==> src/rtl/memory_access.sv <==
// memory_access: pipeline memory stage with a two-state (IDLE/WAIT) request handshake.
// Non-memory ops pass through in one cycle. A load or store issues a registered
// request and stalls the earlier stages until mem_ack arrives.
// Optional feature: define MEMORY_ACCESS_TIMEOUT_EN to abort a WAIT that lasts
// TIMEOUT_CYCLES cycles without an ack. An abort sets the sticky mem_fault flag.
module memory_access #(
    parameter int TIMEOUT_CYCLES = 255
) (
    input  logic        clk,
    input  logic        rst,
    input  logic [15:0] result,
    input  logic [15:0] addr,
    input  logic [15:0] store_data,
    input  logic [2:0]  opcode_out,
    input  logic [2:0]  tgt_out,
    input  logic        bubble_out,
    input  logic        halt_out,
    output logic        mem_req,
    output logic        mem_we,
    output logic [15:0] mem_addr,
    output logic [15:0] mem_wdata,
    input  logic        mem_ack,
    input  logic [15:0] mem_rdata,
    output logic [15:0] mem_result_out,
    output logic [2:0]  mem_tgt,
    output logic        mem_bubble_out,
    output logic        mem_halt_out,
    output logic        stall,
    output logic        mem_fault
);

    typedef enum logic {S_IDLE = 1'b0, S_WAIT = 1'b1} state_t;

    state_t      state_q, state_d;
    logic        req_q, req_d;
    logic        we_q, we_d;
    logic [15:0] addr_q, addr_d;
    logic [15:0] wdata_q, wdata_d;
    logic [15:0] res_q, res_d;
    logic [2:0]  tgt_q, tgt_d;
    logic        bub_q, bub_d;
    logic        halt_q, halt_d;

    logic valid;
    logic memop;
    logic is_lw;
    logic timeout_hit;

    assign valid = !bubble_out;
    assign memop = valid && (opcode_out == 3'b100 || opcode_out == 3'b101);
    assign is_lw = (opcode_out == 3'b101);

`ifdef MEMORY_ACCESS_TIMEOUT_EN
    localparam logic [7:0] TIMEOUT_LAST = 8'(TIMEOUT_CYCLES - 1);

    logic [7:0] cnt_q, cnt_d;
    logic       fault_q, fault_d;

    assign timeout_hit = (state_q == S_WAIT) && (cnt_q == TIMEOUT_LAST) && !mem_ack;
    assign mem_fault   = fault_q;

    // Timeout counter: cleared on entry to WAIT, advances on every WAIT cycle without an ack.
    always_comb begin
        cnt_d   = cnt_q;
        fault_d = fault_q | timeout_hit;
        if (state_q == S_IDLE && memop) begin
            cnt_d = 8'd0;
        end else if (state_q == S_WAIT && !mem_ack) begin
            cnt_d = cnt_q + 8'd1;
        end
    end

    // Timeout counter and sticky fault flag registers.
    always_ff @(posedge clk) begin
        if (rst) begin
            cnt_q   <= 8'd0;
            fault_q <= 1'b0;
        end else begin
            cnt_q   <= cnt_d;
            fault_q <= fault_d;
        end
    end
`else
    // TIMEOUT_CYCLES only matters when the timeout feature is built in.
    logic unused_timeout_param;
    assign unused_timeout_param = ^TIMEOUT_CYCLES;
    assign timeout_hit          = 1'b0;
    assign mem_fault            = 1'b0;
`endif

    // The upstream stages hold while a request is being issued or is still outstanding.
    assign stall = (state_q == S_IDLE && memop) ||
                   (state_q == S_WAIT && !mem_ack && !timeout_hit);

    // State register. A reset abandons any outstanding request.
    always_ff @(posedge clk) begin
        if (rst) begin
            state_q <= S_IDLE;
        end else begin
            state_q <= state_d;
        end
    end

    // Next-state logic.
    always_comb begin
        state_d = state_q;
        case (state_q)
            S_IDLE: if (memop) state_d = S_WAIT;
            S_WAIT: if (mem_ack || timeout_hit) state_d = S_IDLE;
            default: state_d = S_IDLE;
        endcase
    end

    // Output next-values. Every bubble forces tgt to 0 so that it never forwards.
    always_comb begin
        req_d   = req_q;
        we_d    = we_q;
        addr_d  = addr_q;
        wdata_d = wdata_q;
        res_d   = res_q;
        tgt_d   = tgt_q;
        bub_d   = bub_q;
        halt_d  = halt_q;
        case (state_q)
            S_IDLE: begin
                if (memop) begin
                    req_d   = 1'b1;
                    we_d    = (opcode_out == 3'b100);
                    addr_d  = addr;
                    wdata_d = store_data;
                    bub_d   = 1'b1;
                    tgt_d   = 3'd0;
                    halt_d  = 1'b0;
                end else begin
                    req_d   = 1'b0;
                    res_d   = result;
                    tgt_d   = valid ? tgt_out : 3'd0;
                    bub_d   = bubble_out;
                    halt_d  = halt_out && valid;
                end
            end
            S_WAIT: begin
                if (mem_ack) begin
                    req_d  = 1'b0;
                    res_d  = is_lw ? mem_rdata : addr;
                    tgt_d  = is_lw ? tgt_out : 3'd0;
                    bub_d  = 1'b0;
                    halt_d = halt_out;
                end else if (timeout_hit) begin
                    req_d  = 1'b0;
                    bub_d  = 1'b1;
                    tgt_d  = 3'd0;
                    halt_d = 1'b0;
                end else begin
                    bub_d  = 1'b1;
                    tgt_d  = 3'd0;
                end
            end
            default: ;
        endcase
    end

    // Registered request and writeback outputs.
    always_ff @(posedge clk) begin
        if (rst) begin
            req_q   <= 1'b0;
            we_q    <= 1'b0;
            addr_q  <= 16'd0;
            wdata_q <= 16'd0;
            res_q   <= 16'd0;
            tgt_q   <= 3'd0;
            bub_q   <= 1'b1;
            halt_q  <= 1'b0;
        end else begin
            req_q   <= req_d;
            we_q    <= we_d;
            addr_q  <= addr_d;
            wdata_q <= wdata_d;
            res_q   <= res_d;
            tgt_q   <= tgt_d;
            bub_q   <= bub_d;
            halt_q  <= halt_d;
        end
    end

    assign mem_req        = req_q;
    assign mem_we         = we_q;
    assign mem_addr       = addr_q;
    assign mem_wdata      = wdata_q;
    assign mem_result_out = res_q;
    assign mem_tgt        = tgt_q;
    assign mem_bubble_out = bub_q;
    assign mem_halt_out   = halt_q;

endmodule

==> config.mk <==
export PLATFORM = asap7
export DESIGN_NAME = memory_access
export DESIGN_NICKNAME = d
export VERILOG_FILES = /design/src/rtl/memory_access.sv
export SDC_FILE = /design/constraint.sdc
export NUM_CORES = 1
export LEC_CHECK = 0
export BUFFER_PORTS_ARGS = -buffer_cell BUFx3_ASAP7_75t_R
export CAP_MARGIN = 20
export CORE_MARGIN = 3
export CORE_UTILIZATION = 40
export CORNER = WC
export CTS_BUF_LIST = BUFx8_ASAP7_75t_R
export DETAILED_ROUTE_END_ITERATION = 16
export GPL_TIMING_DRIVEN = 0
export PLACE_DENSITY = 0.67
export SETUP_SLACK_MARGIN = 5.0
export SYNTH_ARGS = -nofsm -noshare
export SYNTH_HDL_FRONTEND = slang
export SYNTH_SLANG_ARGS = --single-unit
export TNS_END_PERCENT = 1
==> constraint.sdc <==
# times in ps, capacitances in fF
create_clock -name clk -period 502 [get_ports clk]
set_input_delay 50.2 -clock clk [delete_from_list [all_inputs] [get_ports clk]]
set_output_delay 50.2 -clock clk [all_outputs]
set_load 2 [all_outputs]
## Word level (Yosys, flattened, before mapping)

Cells that the tools add are included.

| word-level totals | value |
|---|---|
| flip-flop bits (word level) | 56 |
| input port bits | 75 |

| cells by class | value |
|---|---|
| reduce and logical (&&, ||, !) cells | 10 |
| mux-type cells | 19 |
| equal/unequal tests | 4 |
| bitwise logic cells | 1 |

Operators with widths:

| operator | number |
|---|---|
| 16-bit two-way mux | 3 |
| 16-bit case mux with 2 select lines | 1 |
| 3-bit two-way mux | 4 |
| 1-bit case mux with 2 select lines | 4 |
| 3-bit == test, second input constant | 2 |
| 1-bit two-way mux | 6 |
| 3-bit case mux with 2 select lines | 1 |
| 1-bit logical AND | 4 |
| 2-bit inequality test, second input constant | 2 |
| 2-bit AND reduction | 2 |
| 1-bit zero test | 2 |
| 1-bit logical OR | 2 |
| 1-bit NOT | 1 |

## Longest topological paths before layout

Gate-level depths: netlist of run 1.

| depth | value |
|---|---|
| depth in word-level cells | 5 |
| mapped depth | 7 |
| depth with buffers taken out | 4 |

## Worst setup path after synthesis of run 1

No wires, ideal clock.

| timing path | value |
|---|---|
| path type | register to register |
| start point | register state_q |
| end point | register res_q[10] (netlist: mem_result_out[10]) |
| cell stages (with the launch flop) | 8 |
| path slack | 134.7 ps |
| data arrival time | 340.0 ps |
| buffers on the path | 3 |
| library setup time | 27.3 ps |
| cell sequence | DFFHQNx1 INVx2 OR4x1 BUFx6f AOI21x1 BUFx6f AO32x1 BUFx3 |

| on the way | value |
|---|---|
| cells in the longest elaborated chain, start to end | 3 |
| elaborated cells on any way between the ends | 5 |

RTL lines:

| item | RTL line | source |
|---|---|---|
| start, declared | 34 | `state_t state_q, state_d;` |
| start signal, assigned | 100 | `state_q <= state_d;` |
| 1-bit NOT (no source line) | - |  |
| 2-bit inequality test (no source line) | - |  |
| 2-bit AND reduction (no source line) | - |  |
| end signal, assigned | 179 | `res_q <= res_d;` |
| end, declared | 39 | `logic [15:0] res_q, res_d;` |

Parallel ways exist; a longest one is shown, timed or not.
A chain may end at the register's enable or synchronous reset.

## Worst setup path in the final report of run 1

| timing path | value |
|---|---|
| start point | register state_q |
| end point | output port stall |

| on the way | value |
|---|---|
| cells in the longest elaborated chain, start to end | 3 |
| elaborated cells on any way between the ends | 4 |

RTL lines:

| item | RTL line | source |
|---|---|---|
| 1-bit NOT (no source line) | - |  |
| 1-bit logical AND | 92 | `assign stall = (state_q == S_IDLE && memop) \|\|` |
| 1-bit logical OR (*) | 92 |  |
| end, declared | 28 | `output logic stall,` |

Mark *: on every way between the ends. The rest lies on a longest branch, timed or not.

==> impl_metrics.toml, run 1 <==
[outcome]
status = "completed"

[global_routing]
grt.total_usage_pct = 5.671
grt_max_degree = 16
grt_pass1_vias = 3162
grt_pass1_wl_um = 1817
grt_overflow = 0

[job]
cap_violations = 0

[floorplanning]
placementRows = 36
core_um2 = 97.63
die_h_um = 16.08
io_pins = 132
initial_utilization_pct = 41.62
design.die.area_um2 = 258.5
die_w_um = 16.08

[synth]
synth_top_area_share_pct = 40.19
ys_seq_area_share_pct = 40.19
synth_top_cell_by_area = "DFFHQNx1"
syn_avg_cell_area_um2 = 0.1195
async_flop_share_pct = 0
ys.flop_type = "DFFHQNx1"
synth_cells = 340
yosysMostFrequentCell = "INVx1"
synthTopCellsByArea = "DFFHQNx1 (40%), OA211x2 (11%), NAND2x1 (7.5%), BUFx3 (6.9%), BUFx2 (6.8%)"
ys_types = 20
ys_ff_latch = 56
yosys_warnings = 1
synth_common_cells = "INVx1 (61), DFFHQNx1 (56), BUFx2 (38), OA211x2 (37), NAND2x1 (35)"
syn_nets = 415
syn_area_um2 = 40.63

[sta]
hold_violations = 0
fin_crit_ps = 451.5
fin_skew_ps = 3.354
layout_setup_ws_ps = 50.49
rsz0062_at_grt = "no"
tns_ps = 0
setup_viol = 0
maxSlewViolCount = 0
maxClockFrequency_ghz = 2.215
worstMarginPinSlew_ps = 103.0
fin_crit_sh_pct = 89.94
slew_headroom_pct = 67.83

[pwr]
p_per_area_nw_per_um2 = 4297
ir_drop_uv = 1612
p_leak_uw = 0.8244

[final_layout]
final_cell_area_um2 = 55.24
diodes = 0
nets = 552
drive_gt1_share_pct = 59.62
area_growth_pct = 35.95

[worst_setup_path]
start_kind = "register"
crit_path_end_kind = "output port"
critPathRequiredTime_ps = 452
arrival_ps = 401
slowest_stage = "DFFHQNx1"
path_cells = "INVx2, OR4x1, BUFx6f, BUFx2, NAND2x1, BUFx3"
slowest_delay_ps = 87
worst-path-max-fanout = 10
crit_type = "reg -> out"

[clocking]
ctsHoldBuffers = 0
cts-root-buf = "BUFx8"
cts_sinks = 56
cts_resized = 0
insertion_delay_ps = 70
cts_setup_buffers = 0
cts_buffers = 5
cts_max_path_buffers = 2
cts_tree = "done"
path_clk_slew_ps = 28
htreeDepth = 2

[place]
hpwl_um = 1046
portBuffers = 130
dp_slack_ps = 97.98
dpl-instance-area_um2 = 54.11
gp_congestion = 0.5477

[detailed_routing]
postRouteAntennaNets = 0
dr_total_vias = 3270
wl_per_cell_um = 2.260
vias_per_cell = 5.945
drc_errors = 0
wirelength_um = 1243
drt_iter0_drc = 139
dr.pass1.iters = 4

[hold_path]
holdCritPathClass = "in -> reg"
## cell usage in the layout (no fill, tap or decap), drive strengths merged
cell type | netlist | final
BUF | 73 | 209
INV | 62 | 64
DFFHQN | 56 | 56
OA211 | 37 | 37
NAND2 | 35 | 35
AND2 | 19 | 19
OR2 | 17 | 17
AO32 | 17 | 17
AO221 | 16 | 16
AND3 | 2 | 2
OR4 | 1 | 1
OR3 | 1 | 1
AOI21 | 1 | 1
OA21 | 1 | 1
NOR2 | 1 | 1
TIELO | 1 | 1
## critical path, delay by kind of cell, from the launching register on
kind                   cells  cell delay (ps)
AND/OR/NAND/NOR            2               90
buffers and inverters      4              152
flip-flops                 1               87
## registers in the layout (all words and copies together), names as in the netlist
name,flops
state_q,1
mem_tgt,3
mem_req,1
mem_we,1
mem_addr,16
mem_halt_out,1
mem_wdata,16
mem_bubble_out,1
mem_result_out,16
## area by class of cell
cell class                      instances  area, um^2
Inverter                               62       2.726
Timing Repair Buffer                  130       11.37
Clock buffer                            6       1.050
Tap cell                               72       2.100
Sequential cell                        56       16.33
Tie cell                                1     0.04374
Multi-Input combinational cell        148       15.53
Fill cell                             575       42.38
Clock inverter                          2     0.08748
Buffer                                 73       6.007
## final timing paths
path | start | endpoint | slack [ps] | cells past startpoint
worst max-delay path | state_q | stall | 50 | 6
worst min-delay path | halt_out | mem_halt_out | 34 | 3
worst max register to register | state_q | mem_result_out[4] | 98 | 7
worst min register to register | mem_req | mem_req | 103 | 2
## power by group
| part | switching, uW | internal, uW | total, uW |
|---|---|---|---|
| Combinational | 22.7 | 34.9 | 58.2 |
| Clock | 31.7 | 32.5 | 64.2 |
| Sequential | 2.94 | 112 | 115 |
## kinds of logic after synthesis
| group | after synthesis | share of synthesized area, % |
|---|---|---|
| and+or+nand+nor | 76 | 16.43 |
| AOI/OAI and AO/OA | 72 | 21.78 |
| other | 1 | 0.1076 |
| buffers and inverters | 135 | 21.49 |
| DFF | 56 | 40.19 |
## per-layer routing
layer | track usage [%] | wire (um)
M2 | 10.57 | 416
M3 | 8.731 | 446
M4 | 5.917 | 265
M5 | 3.277 | 115
M6 | 0 | 0
M7 | 0 | 0
## through the flow
stage | power, uW | utilization [%] | std cells | hold slack [ps]
finish | 237.4 | 56.59 | 550 | 33.69
global route | 244.8 | 56.59 | 550 | 31.21
CTS | 239.6 | 56.59 | 550 | 32.06
detailed placement | 177.4 | 55.42 | 542 | 105.1
global placement | 177.1 | 55.42 | 542 | 101.5
floorplan | 152.4 | - | 340 | 82.41
Note: power is estimated with default switching activity, not from simulation.
==> run 2: changes to the inputs <==
Settings changed: CORE_UTILIZATION 40 to 51, PLACE_DENSITY 0.67 to 0.82.
==> impl_metrics.toml, run 2 (synthesized netlist as in run 1, its figures left out) <==
[place]
dp_slack_ps = 102.8
hpwl_um = 1029
dpl-instance-area_um2 = 53.87
place_inst = 534
portBuffers = 130
gp_congestion = 0.5498

[sta]
fin_crit_ps = 446.1
maxClockFrequency_ghz = 2.242
hold_violations = 0
layout_setup_ws_ps = 55.89
tns_ps = 0
fin_crit_sh_pct = 88.87
maxSlewViolCount = 0
fin_skew_ps = 2.605
worstMarginPinSlew_ps = 98.16
slew_headroom_pct = 69.33
setup_viol = 0
rsz0062_at_grt = "no"

[global_routing]
grt_overflow = 0
grt_pass1_vias = 3229
grt.total_usage_pct = 6.273
grt_pass1_wl_um = 1733
grt_max_degree = 17

[final_layout]
final_cell_area_um2 = 55.05
nets = 552
mostFrequentLayoutCells = "BUFx3 (162), INVx1 (62), DFFHQNx1 (56)"
final_common_cell = "BUFx3"
diodes = 0
area_growth_pct = 35.49
finalNonFillerCells = 542
drive_gt1_share_pct = 59.83
final_core_util_pct = 71.95

[worst_setup_path]
r2r-start = "state_q"
startpoint = "state_q"
r2r-end = "mem_result_out[4]"
critPathRequiredTime_ps = 452
slowest_delay_ps = 87
reg2regPathDepth = 7
slowest_stage = "DFFHQNx1"
rrSetupSlack_ps = 108
path_buf_inv = 4
crit_type = "reg -> out"
crit_family = "buffers and inverters"
arrival_ps = 396
start_kind = "register"
worst-path-max-fanout = 10
crit_path_end_kind = "output port"
worstSetupPathDepth = 6
path_cells = "INVx2, OR4x1, BUFx6f, BUFx2, NAND2x1, BUFx3"
crit_path_end = "stall"

[detailed_routing]
drc_errors = 0
dr.pass1.iters = 4
wl_per_cell_um = 2.201
postRouteAntennaNets = 0
wirelength_um = 1193
drt_iter0_drc = 105
vias_per_cell = 6.142
dr_total_vias = 3329

[clocking]
cts-root-buf = "BUFx8"
cts_resized = 0
cts_sinks = 56
ctsHoldBuffers = 0
htreeDepth = 2
cts_setup_buffers = 0
cts_buffers = 5
path_clk_slew_ps = 30
cts_tree = "done"
cts_max_path_buffers = 2
insertion_delay_ps = 69

[floorplanning]
initial_utilization_pct = 53.11
placementRows = 32
core_um2 = 76.52
die_h_um = 14.93
die_w_um = 14.93
design.die.area_um2 = 222.8
io_pins = 132

[pwr]
p_leak_uw = 0.8255
p_per_area_nw_per_um2 = 4334
ir_drop_uv = 1590

[job]
cap_violations = 0

[outcome]
status = "completed"

[hold_path]
holdCritPathClass = "in -> reg"
## run 2: changes by cell type in the layout (fill, tap and decap cells not counted)
cell and change:
INVx1 -1, INVx4 +1
## run 2: worst min-delay path by stage
stage | cells past startpoint | from | to
after floorplan | 2 | rst | state_q
after global placement | 2 | mem_req | mem_req
after detailed placement | 2 | mem_req | mem_req
after CTS | 3 | halt_out | mem_halt_out
after global routing | 3 | halt_out | mem_halt_out
final | 3 | halt_out | mem_halt_out
## run 2: metrics by stage
| step | hold slack, ps | power [uW] |
|---|---|---|
| after CTS | 33.85 | 240.1 |
| after floorplan | 82.41 | 152.4 |
| final | 34.12 | 238.6 |
| after global routing | 33.08 | 245.6 |
| after global placement | 102.1 | 176.2 |
| after detailed placement | 101.4 | 176.9 |
## run 2: worst reg2reg max path: stages, from the launching register on
cell and delay, ps:
DFFHQNx1 87, INVx2 31, OR4x1 62, BUFx6f 35, AOI21x1 52, BUFx6f 50, AO32x1 40, BUFx3 26
## run 2: layer usage
metal	track usage [%]	routed length, um	up-vias
M4	6.366	239	80
M1	-	-	1336
M7	0	0	-
M6	0	0	0
M2	11.03	392	1678
M5	3.940	120	0
M3	10.14	441	235
## run 2: area by class of cell
cell class                      count  area (um^2)
Buffer                             73        6.007
Clock buffer                        6        1.050
Clock inverter                      2       0.1312
Fill cell                         427        21.46
Inverter                           62        2.726
Multi-Input combinational cell    148        15.53
Sequential cell                    56        16.33
Tap cell                           64        1.866
Tie cell                            1      0.04374
Timing Repair Buffer              130        11.37
## run 2: power by group
part	total, uW	switching, uW	leakage, uW	internal, uW
Combinational	57.7	22.2	0.652	34.9
Clock	66.0	33.0	0.0216	33.0
Sequential	115	2.98	0.152	112
==> run 3: changes to the inputs <==
Settings changed: CORE_UTILIZATION 51 to 46, PLACE_DENSITY 0.82 to 0.78.
Clock period 502 ps to 390 ps, I/O delays scaled along.
==> impl_metrics.toml, run 3 (synthesized netlist as in run 1, its figures left out) <==
[worst_setup_path]
startpoint = "state_q"
crit_type = "reg -> out"
r2r-end = "mem_result_out[5]"
r2r-start = "state_q"
slowest_delay_ps = 87
rrSetupSlack_ps = 4
arrival_ps = 348
reg2regPathDepth = 6
crit_path_end = "stall"
path_cells = "INVx2, OR4x1, BUFx6f, BUFx12f, NAND2x1, BUFx3"
worst-path-max-fanout = 10
start_kind = "register"
crit_path_end_kind = "output port"
slowest_stage = "DFFHQNx1"
critPathRequiredTime_ps = 351

[floorplanning]
die_h_um = 15.40
placementRows = 33
initial_utilization_pct = 48.82
io_pins = 132
design.die.area_um2 = 237.1
core_um2 = 83.24
die_w_um = 15.40

[pwr]
p_per_area_nw_per_um2 = 5359
p_leak_uw = 0.8382
ir_drop_uv = 1887
power_uw = 296.7

[final_layout]
finalNonFillerCells = 545
final_cell_area_um2 = 55.36
final_common_cell = "BUFx3"
nets = 556
diodes = 0
drive_gt1_share_pct = 60.13
area_growth_pct = 36.24
fillerInstances = 495
mostFrequentLayoutCells = "BUFx3 (162), INVx1 (61), DFFHQNx1 (56)"

[detailed_routing]
m2_length_um = 429
dr_total_vias = 3389
m4_length_um = 248
drc_errors = 0
wirelength_um = 1219
wl_per_cell_um = 2.237
vias_per_cell = 6.218
postRouteAntennaNets = 0
drt_iter0_drc = 109
routed.top_layer = "M5"
wl_m3_um = 454
dr.pass1.iters = 4

[global_routing]
grt.total_usage_pct = 5.987
grt_overflow = 0
grt_max_degree = 15
grt_pass1_wl_um = 1794
grt_pass1_vias = 3126

[clocking]
cts_buffers = 5
cts_tree = "done"
htreeDepth = 2
insertion_delay_ps = 69
cts_sinks = 56
cts-root-buf = "BUFx8"
cts_max_path_buffers = 2
path_clk_slew_ps = 27

[hold_path]
holdCritPathClass = "in -> reg"

[sta]
fin_crit_ps = 386.7
fin_skew_ps = 3.734
worstMarginPinSlew_ps = 88.77
maxClockFrequency_ghz = 2.586
holdWs_ps = 23.52
fin_crit_sh_pct = 99.16
rsz0062_at_grt = "yes"
maxSlewViolCount = 0
slew_headroom_pct = 72.26
hold_violations = 0
setup_viol = 0

[place]
gp_congestion = 0.5435
place_inst = 536
dpl-instance-area_um2 = 53.93
portBuffers = 130
hpwl_um = 1024

[job]
cap_violations = 0

[outcome]
status = "completed"
==> run 3: changes by cell type in the layout (fill, tap and decap cells not counted) <==
cell	before	now
BUFx2	38	40
BUFx12f	0	1
BUFx6f	3	4
BUFx8	6	5
INVx1	62	61
INVx4	1	0
==> run 3: worst min-delay path by stage <==
stage	startpoint	endpoint	slack, ps	cells past startpoint
global placement	halt_out	mem_halt_out	100	3
detailed placement	halt_out	mem_halt_out	100	3
finish	rst	state_q	24	3
floorplan	rst	state_q	71	2
global route	rst	state_q	23	3
CTS	rst	state_q	20	3
==> run 3: critical path, delay by kind of cell (launching register included) <==
kind                   cells  cell delay (ps)
buffers and inverters      4              114
flip-flops                 1               87
AND/OR/NAND/NOR            2               75
==> run 3: repair_timing <==
action	4_1_cts	5_1_grt
setup buffers	3	1
setup endpoints to repair	9	11
pin swaps	1	0
gates resized for setup	4	0
hold buffers	0	0
==> run 3: through the flow <==
step | setup slack (ps) | TNS, ps | util, %
floorplan | 22.73 | 0 | -
global placement | -20.60 | -153.7 | 64.79
detailed placement | -18.43 | -144.3 | 64.79
CTS | 3.545 | 0 | 66.42
global route | -6.388 | -46.56 | 66.51
finish | 3.294 | 0 | 66.51
==> run 3: layer usage <==
| metal | GRT usage (%) | vias up |
|---|---|---|
| M1 | - | 1341 |
| M2 | 11.85 | 1723 |
| M3 | 9.426 | 263 |
| M4 | 6.093 | 62 |
| M5 | 2.543 | 0 |
| M6 | 0 | 0 |
| M7 | 0 | - |
==> run 3: area by class of cell <==
cell class | count | area, um^2 | area share (%)
Tie cell | 1 | 0.04374 | 0.07901
Buffer | 73 | 6.197 | 11.19
Clock buffer | 5 | 0.8748 | 1.580
Sequential cell | 56 | 16.33 | 29.50
Inverter | 62 | 2.726 | 4.925
Multi-Input combinational cell | 148 | 15.53 | 28.05
Timing Repair Buffer | 134 | 11.74 | 21.20
Tap cell | 66 | 1.925 | 3.476
==> run 3: where the power goes <==
part	internal (uW)	switching (uW)
sequential	144	3.77
clock	34.4	38.6
combinational	45.7	29.3
total	224	71.7
